File: src/rtl/instruction_fetch_queue_if.sv
// rtl/instruction_fetch_queue_if.sv - instruction memory read bus between fetch and memory
interface instruction_fetch_queue_if;
  logic        mem_req;
  logic [31:0] mem_addr;
  logic        mem_ack;
  logic [31:0] mem_rdata;

  modport master (output mem_req, output mem_addr, input mem_ack, input mem_rdata);
  modport slave  (input mem_req, input mem_addr, output mem_ack, output mem_rdata);
endinterface

File: src/rtl/instruction_fetch_queue.sv
// rtl/instruction_fetch_queue.sv - fetch request FSM with PC/instruction FIFO feeding decode
module instruction_fetch_queue #(
  parameter int DEPTH = 4
) (
  input  logic                      clock,
  input  logic                      reset_n,
  input  logic [31:0]               pc_address,
  output logic                      pc_pause,
  input  logic                      flush,
  instruction_fetch_queue_if.master mem,
  output logic                      out_valid,
  input  logic                      out_ready,
  output logic [31:0]               out_instruction,
  output logic [31:0]               out_pc
);
  localparam int AW = $clog2(DEPTH);
  localparam logic [AW:0] FULL = (AW+1)'(DEPTH);

  // WAIT keeps the returning word, DRAIN throws away a wrong-path word
  typedef enum logic [1:0] {IDLE = 2'd0, WAIT = 2'd1, DRAIN = 2'd2} state_t;

  state_t        state;
  state_t        state_next;
  logic [AW:0]   count;
  logic [AW:0]   slots;
  logic [AW-1:0] wr_ptr;
  logic [AW-1:0] rd_ptr;
  logic [31:0]   fifo_instruction [DEPTH];
  logic [31:0]   fifo_pc          [DEPTH];
  logic          accept;
  logic          push;
  logic          pop;

  // An outstanding kept request reserves its slot; a same-cycle pop is not counted as free room
  assign slots     = count + {{AW{1'b0}}, state == WAIT};
  assign accept    = !flush && (slots < FULL) && ((state == IDLE) || ((state == WAIT) && mem.mem_ack));
  assign push      = (state == WAIT) && mem.mem_ack && !flush;
  assign pop       = out_valid && out_ready && !flush;
  // Pause is forced low on flush so the PC override always wins
  assign pc_pause  = !accept && !flush;
  assign out_valid = (count != '0);
  assign out_instruction = fifo_instruction[rd_ptr];
  assign out_pc          = fifo_pc[rd_ptr];

  // Next request state from accept, ack and flush
  always_comb begin
    state_next = state;
    case (state)
      IDLE:    if (accept) state_next = WAIT;
      WAIT: begin
        if (mem.mem_ack)  state_next = accept ? WAIT : IDLE;
        else if (flush)   state_next = DRAIN;
      end
      DRAIN:   if (mem.mem_ack) state_next = IDLE;
      default: state_next = IDLE;
    endcase
  end

  // State register and registered memory request; address only moves on accept
  always_ff @(posedge clock or negedge reset_n) begin
    if (!reset_n) begin
      state        <= IDLE;
      mem.mem_req  <= 1'b0;
      mem.mem_addr <= '0;
    end else begin
      state       <= state_next;
      mem.mem_req <= (state_next != IDLE);
      if (accept) mem.mem_addr <= pc_address;
    end
  end

  // FIFO occupancy and pointers; flush empties the queue and overrides push/pop
  always_ff @(posedge clock or negedge reset_n) begin
    if (!reset_n) begin
      count  <= '0;
      wr_ptr <= '0;
      rd_ptr <= '0;
    end else if (flush) begin
      count  <= '0;
      wr_ptr <= '0;
      rd_ptr <= '0;
    end else begin
      if (push) wr_ptr <= wr_ptr + AW'(1);
      if (pop)  rd_ptr <= rd_ptr + AW'(1);
      if (push && !pop)      count <= count + (AW+1)'(1);
      else if (!push && pop) count <= count - (AW+1)'(1);
    end
  end

  // FIFO storage: returned word tagged with the address it was fetched from
  always_ff @(posedge clock) begin
    if (push) begin
      fifo_instruction[wr_ptr] <= mem.mem_rdata;
      fifo_pc[wr_ptr]          <= mem.mem_addr;
    end
  end
endmodule

File: src/flat_wrapper.sv
// flat-port wrapper written by rule: the top's interface ports become plain ports
module instruction_fetch_queue_flat 
#(
  parameter int DEPTH = 4
)
  (clock, reset_n, pc_address, pc_pause, flush, out_valid, out_ready, out_instruction, out_pc, mem_mem_req, mem_mem_addr, mem_mem_ack, mem_mem_rdata);
  instruction_fetch_queue_if mem_i ();
  input  logic clock;
  input  logic reset_n;
  input  logic [31:0] pc_address;
  output logic pc_pause;
  input  logic flush;
  output logic out_valid;
  input  logic out_ready;
  output logic [31:0] out_instruction;
  output logic [31:0] out_pc;
  output wire logic [$bits(mem_i.mem_req)-1:0] mem_mem_req;
  output wire logic [$bits(mem_i.mem_addr)-1:0] mem_mem_addr;
  input wire logic [$bits(mem_i.mem_ack)-1:0] mem_mem_ack;
  input wire logic [$bits(mem_i.mem_rdata)-1:0] mem_mem_rdata;
  assign mem_mem_req = mem_i.mem_req;
  assign mem_mem_addr = mem_i.mem_addr;
  assign mem_i.mem_ack = mem_mem_ack;
  assign mem_i.mem_rdata = mem_mem_rdata;
  instruction_fetch_queue #(.DEPTH(DEPTH)) u_core (.clock(clock), .reset_n(reset_n), .pc_address(pc_address), .pc_pause(pc_pause), .flush(flush), .mem(mem_i), .out_valid(out_valid), .out_ready(out_ready), .out_instruction(out_instruction), .out_pc(out_pc));
endmodule
File: config.mk
export PLATFORM = asap7
export DESIGN_NAME = instruction_fetch_queue_flat
export DESIGN_NICKNAME = d
export VERILOG_FILES = /design/src/rtl/instruction_fetch_queue_if.sv /design/src/rtl/instruction_fetch_queue.sv /design/src/flat_wrapper.sv
export SDC_FILE = /design/constraint.sdc
export NUM_CORES = 1
export LEC_CHECK = 0
export BUFFER_PORTS_ARGS = -buffer_cell BUFx2_ASAP7_75t_R
export CAP_MARGIN = 10
export CELL_PAD_IN_SITES_DETAIL_PLACEMENT = 1
export CELL_PAD_IN_SITES_GLOBAL_PLACEMENT = 2
export CORE_ASPECT_RATIO = 1.4
export CORE_MARGIN = 1.2
export CORE_UTILIZATION = 39
export CORNER = BC
export CTS_CLUSTER_DIAMETER = 40
export DETAILED_ROUTE_END_ITERATION = 12
export PLACE_DENSITY_LB_ADDON = 0.1
export SLEW_MARGIN = 10
export SYNTH_ARGS = -nofsm -noshare
export SYNTH_HDL_FRONTEND = slang
export SYNTH_SLANG_ARGS = --single-unit
File: constraint.sdc
# times in ps, capacitances in fF
create_clock -name clock -period 244 [get_ports clock]
set_input_delay 24.4 -clock clock [delete_from_list [all_inputs] [get_ports clock]]
set_output_delay 24.4 -clock clock [all_outputs]
set_load 2 [all_outputs]
* Word-level counts from Yosys, hierarchy flattened
Memory sizes are Yosys's and may differ from the RTL's.
Cells that the tools add are included.
** Operators by class
- Div/mod/pow operators :: 0
- Bitwise logic cells :: 0
- Add/sub/neg operators :: 5
- Multiply operators :: 0
- Muxes and demuxes :: 15
- Reductions and logical operators :: 20
- Order comparisons :: 1
- Eq/ne operators :: 2
- Shift-type cells :: 0
** Operator list (count)
- 2-bit two-way mux :: 8
- 1-bit logical AND :: 9
- 3-bit two-way mux :: 3
- 2-bit one-hot mux with 3 select lines :: 1
- 2-bit nonzero test :: 3
- 3-bit nonzero test :: 2
- 2-bit by 1-bit adder with 2-bit output, second input constant :: 2
- 1-bit zero test :: 4
- 3-bit by 1-bit adder with 3-bit output :: 1
- 3-bit by 1-bit adder with 3-bit output, second input constant :: 1
- 3-bit less-than comparator, second input constant :: 1
- 1-bit two-way mux :: 3
- 3-bit by 1-bit subtractor with 3-bit output, second input constant :: 1
- 2-bit by 1-bit equality test with 1-bit output, second input constant :: 1
- 2-bit equality test, second input constant :: 1
- 2-bit zero test :: 1
- 1-bit logical OR :: 1
** Word-level totals
- Register bits after elaboration :: 42
- RAM bits :: 256
- Input port bits :: 69
- Output and inout bits :: 99
- Latch bits :: 0
- Bits in read-only memories :: 0
- Memories :: 2
** Memory list
- u_core.fifo_instruction :: depth 4, width 32, read ports 1, clocked after memory_dff 0, write ports 1, line instruction_fetch_queue.sv:28 : logic [31:0] fifo_instruction [DEPTH];
- u_core.fifo_pc :: depth 4, width 32, read ports 1, clocked after memory_dff 0, write ports 1, line instruction_fetch_queue.sv:29 : logic [31:0] fifo_pc [DEPTH];

* Depth between registers and ports, before layout
Gate-level depths: netlist of run 1.
- Depth in word-level cells :: 9
- Gate-level depth with buffers :: 9

* Worst setup path before layout of run 1
Ideal clock, no wire load.
- Path kind :: flip-flop to flip-flop
- From :: reg u_core.count[2]
- To :: reg u_core.count[2]
- Data arrival time :: 233.9 ps
- Period minus slack after synthesis :: 239.9 ps
- Required time :: 238.0 ps
- Library setup time :: 6.0 ps
- Path slack :: 4.1 ps
- Cell stages (with the launch flop) :: 10
- Cell sequence :: DFFASRHQNx1 -> BUFx2 -> NAND3x1 -> AND2x2 -> OR3x1 -> FAx1 -> INVx1 -> AND4x1 -> OA211x2 -> OR4x1
** On the way
- Cells in the longest elaborated chain, start to end :: 7
- Elaborated cells between the ends (all ways) :: 12
** Ends and longest elaborated chain
- start, declared :: line instruction_fetch_queue.sv:24 : logic [AW:0] count;
- start signal, assigned :: line instruction_fetch_queue.sv:85 : if (push && !pop) count <= count + (AW+1)'(1);
- start signal, assigned :: line instruction_fetch_queue.sv:86 : else if (!push && pop) count <= count - (AW+1)'(1);
- 3-bit nonzero test (*) :: line instruction_fetch_queue.sv:41 : assign out_valid = (count != '0);
- net out_valid :: line flat_wrapper.sv:13 : output logic out_valid;
- 1-bit logical AND (*) (2 in series) :: line instruction_fetch_queue.sv:38 : assign pop = out_valid && out_ready && !flush;
- 1-bit zero test :: line instruction_fetch_queue.sv:85
- 1-bit logical AND :: line instruction_fetch_queue.sv:85
- 3-bit two-way mux :: line instruction_fetch_queue.sv:85
- 3-bit two-way mux :: line instruction_fetch_queue.sv:78 : end else if (flush) begin
Mark *: on every way through the listed nets, which the timed path passes. The rest lies on a longest branch. The select of a mux whose other input is x is not followed.
A chain may end at the register's enable or synchronous reset.

* Worst setup path after layout of run 1
- From :: reg u_core.rd_ptr[0]
- To :: out out_pc[11]
** On the way
- Cells in the longest elaborated chain, start to end :: 1
** Ends and longest elaborated chain
- start, declared :: line instruction_fetch_queue.sv:27 : logic [AW-1:0] rd_ptr;
- start signal, assigned :: line instruction_fetch_queue.sv:84 : if (pop) rd_ptr <= rd_ptr + AW'(1);
- memory 4 x 32 bit
- end, declared :: line flat_wrapper.sv:16 : output logic [31:0] out_pc;
No other way between the ends.

==> results.toml, run 1 <==
[status]
status = "finished, violations left"
violations = "setup timing"

[sta]
fin_crit_sh = 1.08
fin_tns_setup_ps = -851
setup_viol_count_final = 67
clock_skew_ps = 6.08
max_freq_mhz = 3800
fin_ws_ps = -19.3
rsz0062_at_grt = "true"
worst_pin_slew_ps = 144
finalHoldViolCount = 0
slew_viol_final = 0
fin_crit_ps = 263
relSlewSlack = 0.549

[worst_setup_path]
endpoint_kind = "output pin"
cp_slowest_cell = "DFFASRHQNx1"
cp-start-kind = "flip-flop"
path_max_fanout = 8
cp_top_family = "buffers and inverters"
crit_type = "flip-flop to output pin"
slowest_delay_ps = 46
path_cells = "BUFx3, BUFx12f, BUFx12f, NAND2x1, OA211x2, AO21x1, BUFx3"
critPathRequiredTime_ps = 220
path_buf_inv = 4
cp.arrival_ps = 239

[synthesis]
synthXorXnorAreaFrac = 0.00156
yosys.area.top_type_share = 0.363
synth_comb_area_leader = "compound AO/OA/AOI/OAI gates"
synth_seq_cells = 298
synth_top_area_cell = "DFFHQNx1"
synth_area_per_cell_um2 = 0.125
synthTopCellsByCount = "256 x DFFHQNx1, 221 x AO21x1, 204 x INVx1, 124 x BUFx2, 105 x NAND2x1"
syn_area_um2 = 206
synthSimpleGateAreaFrac = 0.222
synthAdderAreaFrac = 0.000992
synth_flop_cell = "DFFHQNx1"
synth_compound_area_frac = 0.240
synthArstFlopShare = 0.141
post-synth-top-count-cell = "DFFHQNx1"
synth_area_leaders = "DFFHQNx1 36%, AO21x1 9.4%, DFFASRHQNx1 7.7%, OA211x2 5.6%, OA21x2 5.1%"
yosysUniqueCellTypes = 30
synthCells = 1640
ys_warn_count = 1
yosysSeqAreaShare = 0.440

[finish]
diodes = 0
nets = 2048
area_growth_pct = 21.0
drive_gt1_frac = 0.377
multiInputGateArea_um2 = 96.7
regArea_um2 = 90.6
fillCellCount = 3505

[hold_path]
hold_path.class = "primary input to asynchronous set/reset pin"

[placed_design]
place.gp.congestion = 0.540
place_ws_ps = 14.8
dpl.hpwl_um = 3500
port-buffer-count = 167

[routing]
drc = 0
dr_total_vias = 16165
wl_per_cell_um = 2.67
drt-initial-drc-count = 225
routed_via_density = 7.39
top_layer = "M5"
drtPass1Iterations = 4
dr_wl_m4_um = 390
wl_um = 5850
wl_m2_um = 2240
wl_m3_um = 3100
antenna_left = 0

[die]
die_w_um = 21.8
rows = 100
die_h_um = 29.6
core_um2 = 522
dieArea_um2 = 645
start_util = 0.394
ios = 168

[global_routing]
grt_max_degree = 66
grt_pass1_vias = 15360
grt_pass1_wl_um = 8650
grt_use_total = 0.105
overflow = 0

[cts]
cts_root_buf = "BUFx8"
clkTransAtPathRegs_ps = 16
clk_latency_ps = 66
cts_made_buffers = 17
htree_levels = 1
clock_path_buffers = 3
cts_sinks = 298
cts_tree = "done"

[job]
drv_cap = 0

[power]
power_density_nw_per_um2 = 36600
p_leak_nw = 166
irDropWorstVdd_v = 0.0103
[tightest hold or removal path, stage by stage]
cell,delay (ps)
BUFx2,10
BUFx2,11
BUFx2,46
[timing repair]
item,in CTS,in global routing
hold buffers,144,0
gates cloned,22,3
gates resized for setup,155,19
pin swaps,0,21
setup buffers,11,10
setup endpoints to repair,65,65
hold endpoints to repair,204,0
[final cells by class]
type,count,share of cell area
multi-input cells,998,0.388
clock inverters,2,0.000585
repair buffers,417,0.156
well taps,200,0.0234
clock buffers,26,0.0250
flip-flops and latches,298,0.364
tie cells,42,0.00738
inverters,204,0.0362
[sequential cells by signal (all words and copies together) (netlist names)]
register / count
u_core.count: 3
u_core.fifo_instruction: 128
u_core.fifo_pc: 128
u_core.mem.mem_addr: 32
u_core.mem.mem_req: 1
u_core.rd_ptr: 2
u_core.state: 2
u_core.wr_ptr: 2
[final timing paths]
check / startpoint / to / slack (ps) / cells after the start
worst max-delay path: u_core.rd_ptr[0]$_DFFE_PN0P_ / out_pc[11] / -19 / 7
worst min-delay path: reset_n / u_core.mem.mem_addr[4]$_DFFE_PN0P_ / 3 / 3
worst max register to register: u_core.count[2]$_DFFE_PN0P_ / u_core.count[1]$_DFFE_PN0P_ / -3 / 9
worst min register to register: u_core.fifo_pc[1][5]$_DFFE_PP_ / u_core.fifo_pc[1][5]$_DFFE_PP_ / 36 / 1
max in group asynchronous: reset_n / u_core.mem.mem_req$_DFF_PN0_ / 181 / 4
min in group clock: mem_mem_rdata[29] / u_core.fifo_instruction[1][29]$_DFFE_PP_ / 4 / 4
[power breakdown]
| part | total [mW] | switching [mW] | internal, mW |
|---|---|---|---|
| Clock | 1.36 | 0.659 | 0.701 |
| Sequential | 3.28 | 0.426 | 2.86 |
| Combinational | 4.47 | 2.06 | 2.40 |
[per-layer routing]
metal / up-vias / GRT usage
M7: - / 0
M6: 0 / 0
M5: 0 / 0.0170
M4: 118 / 0.0216
M3: 681 / 0.243
M2: 9248 / 0.225
M1: 6118 / -
[cell families after synthesis]
logic type               Yosys count
flip-flops                       298
AND/OR/NAND/NOR                  504
other                              1
XOR/XNOR                           2
buffers and inverters            343
adder cells (fa/ha/maj)            1
AO/OA/AOI/OAI                    491
[per-stage QoR]
step	cell area [um^2]	util	instances	hold WS (ps)	power (mW)
final	249	0.477	2187	3.42	9.11
after global routing	249	0.477	2187	0.939	9.42
after CTS	247	0.473	2174	0.764	9.08
after detailed placement	222	0.426	1969	36.6	6.97
after global placement	222	0.426	1969	36.2	6.95
after floorplan	208	-	1681	7.50	6.00
[layout by cell type, fill, tap and decap left out, types with 65 or more instances in the layout]
cell      netlist  routed
OA211x2        98      98
BUFx2         124     250
OR3x1          66      66
OR4x1          67      66
AND2x2         70      69
NOR2x1         99      98
NAND2x1       105      93
DFFHQNx1      256     256
BUFx3          10     109
OA21x2        103     103
AO21x1        221     219
AOI21x1        65      65
AND3x1         73      73
INVx1         204     201
No activity file was read; power rests on OpenSTA's default activity.
==> run 2: changes to the inputs <==
--- a/config.mk
+++ b/config.mk
@@ -5,7 +5,7 @@
 export SDC_FILE = /design/constraint.sdc
 export NUM_CORES = 1
 export LEC_CHECK = 0
-export BUFFER_PORTS_ARGS = -buffer_cell BUFx2_ASAP7_75t_R
+export BUFFER_PORTS_ARGS = -buffer_cell BUFx4_ASAP7_75t_R
 export CAP_MARGIN = 10
 export CELL_PAD_IN_SITES_DETAIL_PLACEMENT = 1
 export CELL_PAD_IN_SITES_GLOBAL_PLACEMENT = 2
@@ -16,6 +16,7 @@
 export CTS_CLUSTER_DIAMETER = 40
 export DETAILED_ROUTE_END_ITERATION = 12
 export PLACE_DENSITY_LB_ADDON = 0.1
+export RECOVER_POWER = 25
 export SLEW_MARGIN = 10
 export SYNTH_ARGS = -nofsm -noshare
 export SYNTH_HDL_FRONTEND = slang
==> run 2 against run 1 <==
The flow still finishes with violations (setup timing). Cell count decreased by 1.4%. Worst setup slack got worse by 4.3 ps. Critical path depth unchanged.
==> results.toml, run 2 (same netlist as run 1, synthesis figures left out) <==
[sta]
fin_tns_setup_ps = -1025
max_freq_mhz = 3740
slew_viol_final = 0
clock_skew_ps = 6.63
worst_pin_slew_ps = 195
relSlewSlack = 0.392
fin_crit_ps = 268
setup_viol_count_final = 65
finalHoldViolCount = 0
fin_ws_ps = -23.6
fin_crit_sh = 1.10
rsz0062_at_grt = "true"

[finish]
nets = 2017
final_common_cell = "DFFHQNx1"
diodes = 0
fin_util = 0.487
design_area_um2 = 254
fillCellCount = 3491
layout_common_cells = "256 x DFFHQNx1, 219 x AO21x1, 199 x INVx1"
area_growth_pct = 23.4
reg.largest.list = "u_core.fifo_instruction x128, u_core.fifo_pc x128, u_core.mem.mem_addr x32"
finalNonFillerCells = 2157
drive_gt1_frac = 0.377

[placed_design]
place.gp.congestion = 0.538
place_inst = 1967
dpl.hpwl_um = 3510
postPlaceCellArea_um2 = 227
place_ws_ps = 18.8
port-buffer-count = 167

[cts]
cts_made_buffers = 17
cts_root_buf = "BUFx8"
cts_tree = "done"
htree_levels = 1
cts_sinks = 298
clk_latency_ps = 68
clkTransAtPathRegs_ps = 15
clock_path_buffers = 3

[status]
violations = "setup timing"
status = "finished, violations left"

[routing]
routed_via_density = 7.47
dr_total_vias = 16110
wl_um = 6090
wl_per_cell_um = 2.82
antenna_left = 0
drtPass1Iterations = 4
drc = 0
drt-initial-drc-count = 223

[worst_setup_path]
path_max_fanout = 8
cp_top_family = "buffers and inverters"
r2r-start = "u_core.state[0]$_DFF_PN0_"
path_cells = "BUFx6f, BUFx12f, BUFx12f, NAND2x1, OA211x2, AO21x1, BUFx4f"
cp.depth = 7
worst_path_most_repeated_cell = "BUFx12f"
critPathRequiredTime_ps = 220
crit_type = "flip-flop to output pin"
slowest_delay_ps = 46
cp_slowest_cell = "DFFASRHQNx1"
rr_endpoint = "u_core.mem.mem_addr[23]$_DFFE_PN0P_"
reg2reg_depth = 7
cp.arrival_ps = 243
cp-start-kind = "flip-flop"
path_buf_inv = 4
critical_path.startpoint = "u_core.rd_ptr[0]$_DFFE_PN0P_"
crit_end = "out_pc[1]"
endpoint_kind = "output pin"
reg2reg_slack_ps = 7

[global_routing]
grt_pass1_vias = 15379
grt_pass1_wl_um = 8970
overflow = 0
grt_use_total = 0.111
grt_max_degree = 66

[hold_path]
hold_path.class = "primary input to flip-flop"
worst_hold_startpoint = "pc_address[26]"

[power]
power_density_nw_per_um2 = 37200
irDropWorstVdd_v = 0.0105
p_leak_nw = 172

[die]
die_h_um = 29.6
dieArea_um2 = 645
ios = 168
core_um2 = 522
start_util = 0.394
rows = 100
die_w_um = 21.8

[job]
drv_cap = 0
## run 2: cell count changes in the layout (fill, tap and decap cells not counted), sizes merged
cell     change
BUF         -30
CKINVDC      +1
INV          -1
## run 2: how the worst min path moves through the flow
stage                                                         end  slack, ps  cells past startpoint
final                         u_core.mem.mem_addr[26]$_DFFE_PN0P_          2                      3
after global routing           u_core.mem.mem_addr[7]$_DFFE_PN0P_        0.3                      3
after CTS                 u_core.fifo_instruction[0][9]$_DFFE_PP_        0.2                      4
after detailed placement          u_core.fifo_pc[2][28]$_DFFE_PP_         37                      1
after global placement            u_core.fifo_pc[2][18]$_DFFE_PP_         36                      1
after floorplan                       u_core.count[0]$_DFFE_PN0P_          7                      0
## run 2: metal layers
metal | GRT usage | wire length [um]
M2 | 0.239 | 2310
M3 | 0.254 | 3210
M7 | 0 | 0
M5 | 0.0200 | 156
M6 | 0 | 0
M4 | 0.0197 | 405
## run 2: final cells by class
class	count	area, um^2	area share
Multi-Input combinational cell	998	97.6	0.384
Clock inverter	2	0.365	0.00144
Clock buffer	27	6.81	0.0268
Timing Repair Buffer	386	42.0	0.165
Sequential cell	298	90.6	0.357
Inverter	204	9.01	0.0355
Tap cell	200	5.83	0.0230
Tie cell	42	1.84	0.00723
## run 2: repair_timing
item	4_1_cts	5_1_grt
setup endpoints to repair	65	66
setup buffers	17	2
endpoints found under the hold margin	197	10
hold buffers	105	9
cloned	29	0
pin swaps	22	24
gates resized for setup	152	16
## run 2: worst reg2reg max path: stages (launching register included)
cell	delay, ps
DFFASRHQNx1	50
BUFx2	22
BUFx6f	13
BUFx3	16
OR4x2	32
BUFx6f	17
OR4x1	54
OA211x2	27
## run 2: where the power goes
part           switching, mW  internal, mW  total [mW]
Sequential             0.435          2.86        3.29
Clock                  0.666         0.783        1.45
Combinational           2.14          2.58        4.72
Total                   3.24          6.22        9.46
## run 2: per-stage QoR
stage | hold WS [ps] | total power, mW
2_1_floorplan | 7.50 | 6.00
3_3_place_gp | 36.2 | 7.30
3_5_place_dp | 36.6 | 7.33
4_1_cts | 0.160 | 9.50
5_1_grt | 0.320 | 9.76
6_report | 2.48 | 9.46
==> run 3: changes to the inputs <==
--- a/config.mk
+++ b/config.mk
@@ -15,7 +15,7 @@
 export CORNER = BC
 export CTS_CLUSTER_DIAMETER = 40
 export DETAILED_ROUTE_END_ITERATION = 12
-export PLACE_DENSITY_LB_ADDON = 0.1
+export PLACE_DENSITY = 0.85
 export RECOVER_POWER = 25
 export SLEW_MARGIN = 10
 export SYNTH_ARGS = -nofsm -noshare
==> run 3 against run 2 <==
The flow still finishes with violations (setup timing). Worst setup slack improved by 2.4 ps. Combinational power decreased by 2%. Critical path type unchanged. Count of clock-buffer cells in the layout decreased by 1. Sequential cell count unchanged. Clock power about the same. Critical endpoint is now out_pc[18]. Core utilization decreased by 0.50 points. Sequential share of layout area increased by 0.37 points. Worst hold slack about the same. Wire length decreased by 3.5%. Non-clock buffer count decreased by 8. First-iteration DRC count increased by 29%. Cell count decreased by 0.32%.
==> results.toml, run 3 (same netlist as run 1, synthesis figures left out) <==
[status]
status = "finished, violations left"
violations = "setup timing"

[placed_design]
port-buffer-count = 167
place_ws_ps = 12.5
dpl.hpwl_um = 3450
place_inst = 1968
place.gp.congestion = 0.556
postPlaceCellArea_um2 = 227

[worst_setup_path]
worst_path_most_repeated_cell = "BUFx12f"
cp_slowest_cell = "DFFASRHQNx1"
path_max_fanout = 8
critPathRequiredTime_ps = 220
crit_type = "flip-flop to output pin"
path_buf_inv = 4
slowest_delay_ps = 43
cp.arrival_ps = 241
cp_top_family = "buffers and inverters"
cp-start-kind = "flip-flop"
path_cells = "BUFx6f, BUFx12f, BUFx12f, NAND2x2, OA211x2, AO21x1, BUFx4f"
endpoint_kind = "output pin"

[global_routing]
grt_pass1_vias = 15444
grt_max_degree = 66
grt_pass1_wl_um = 8760
overflow = 0
grt_use_total = 0.106

[die]
core_um2 = 522
start_util = 0.394
die_w_um = 21.8
rows = 100
ios = 168
dieArea_um2 = 645
die_h_um = 29.6

[routing]
routed_via_density = 7.53
drc = 0
drtPass1Iterations = 4
dr_total_vias = 16199
wl_um = 5870
antenna_left = 0
wl_per_cell_um = 2.73
drt-initial-drc-count = 288

[sta]
max_freq_mhz = 3770
worst_pin_slew_ps = 167
slew_viol_final = 0
finalHoldViolCount = 0
whs_ps = 2.50
relSlewSlack = 0.479
fin_crit_ps = 265
fin_crit_sh = 1.09
fin_ws_ps = -21.2
rsz0062_at_grt = "true"
fin_tns_setup_ps = -1021
clock_skew_ps = 5.80
setup_viol_count_final = 65

[cts]
cts_tree = "done"
clkTransAtPathRegs_ps = 16
clk_latency_ps = 67
htree_levels = 1
cts_root_buf = "BUFx8"
clock_path_buffers = 3
cts_made_buffers = 17
cts_sinks = 298

[finish]
drive_gt1_frac = 0.369
diodes = 0
design_area_um2 = 251
final_common_cell = "DFFHQNx1"
area_growth_pct = 22.1
multiInputGateArea_um2 = 97.1
regArea_um2 = 90.6
nets = 2009
finalNonFillerCells = 2150
layout_common_cells = "256 x DFFHQNx1, 221 x AO21x1, 200 x INVx1"
fillCellCount = 3416
reg.largest.list = "u_core.fifo_instruction x128, u_core.fifo_pc x128, u_core.mem.mem_addr x32"
fin_util = 0.482

[power]
p_total_mw = 9.36
p_leak_nw = 169
irDropWorstVdd_v = 0.00939
power_density_nw_per_um2 = 37200

[job]
drv_cap = 0

[hold_path]
hold_path.class = "primary input to flip-flop"
-- run 3: changes by cell type in the layout (fill, tap and decap cells not counted), moves of 3 or more --
cell / delta
BUFx12: -3
BUFx4: +15
BUFx4f: -17
BUFx6f: -6
BUFx8: +3
INVx2: -3
NAND2x1: +7
NAND2x2: -7
-- run 3: where the power goes --
group | leakage [nW] | internal (mW) | total, mW | switching (mW)
combinational | 119 | 2.52 | 4.63 | 2.10
sequential | 43.0 | 2.86 | 3.29 | 0.432
clock | 6.78 | 0.761 | 1.45 | 0.684
-- run 3: what timing repair did --
action | 4_1_cts | 5_1_grt
gates cloned | 23 | 1
setup endpoints to repair | 65 | 67
hold endpoints to repair | 202 | 3
gates resized for setup | 125 | 20
hold buffers | 105 | 3
setup buffers | 11 | 9
pin swaps | 25 | 25
-- run 3: routing by layer --
| layer | up-vias | global-route usage | wire (um) |
|---|---|---|---|
| M5 | 0 | 0.0179 | 139 |
| M3 | 874 | 0.245 | 3140 |
| M1 | 6041 | - | - |
| M6 | 0 | 0 | 0 |
| M2 | 9172 | 0.228 | 2140 |
| M4 | 112 | 0.0195 | 452 |
| M7 | - | 0 | 0 |
-- run 3: area by class of cell --
cell class	count	area share
Clock buffer	26	0.0261
Multi-Input combinational cell	998	0.386
Tie cell	42	0.00731
Tap cell	200	0.0232
Inverter	204	0.0358
Timing Repair Buffer	378	0.159
Clock inverter	4	0.00180
Sequential cell	298	0.360
-- run 3: worst paths after layout --
path,from,to,slack (ps),cells after the start
worst max-delay path,u_core.rd_ptr[0]$_DFFE_PN0P_,out_pc[18],-21,7
min in group asynchronous,reset_n,u_core.count[0]$_DFFE_PN0P_,10,3
worst min register to register,u_core.fifo_pc[1][3]$_DFFE_PP_,u_core.fifo_pc[1][3]$_DFFE_PP_,36,1
max in group asynchronous,reset_n,u_core.mem.mem_addr[21]$_DFFE_PN0P_,191,3
worst min-delay path,mem_mem_rdata[24],u_core.fifo_instruction[3][24]$_DFFE_PP_,3,4
worst max register to register,u_core.state[1]$_DFF_PN0_,u_core.fifo_pc[0][21]$_DFFE_PP_,2,6
-- run 3: worst min-delay path, cell delays in order --
cell	delay [ps]
BUFx2	10
BUFx4	18
OR3x1	18
OA21x2	12
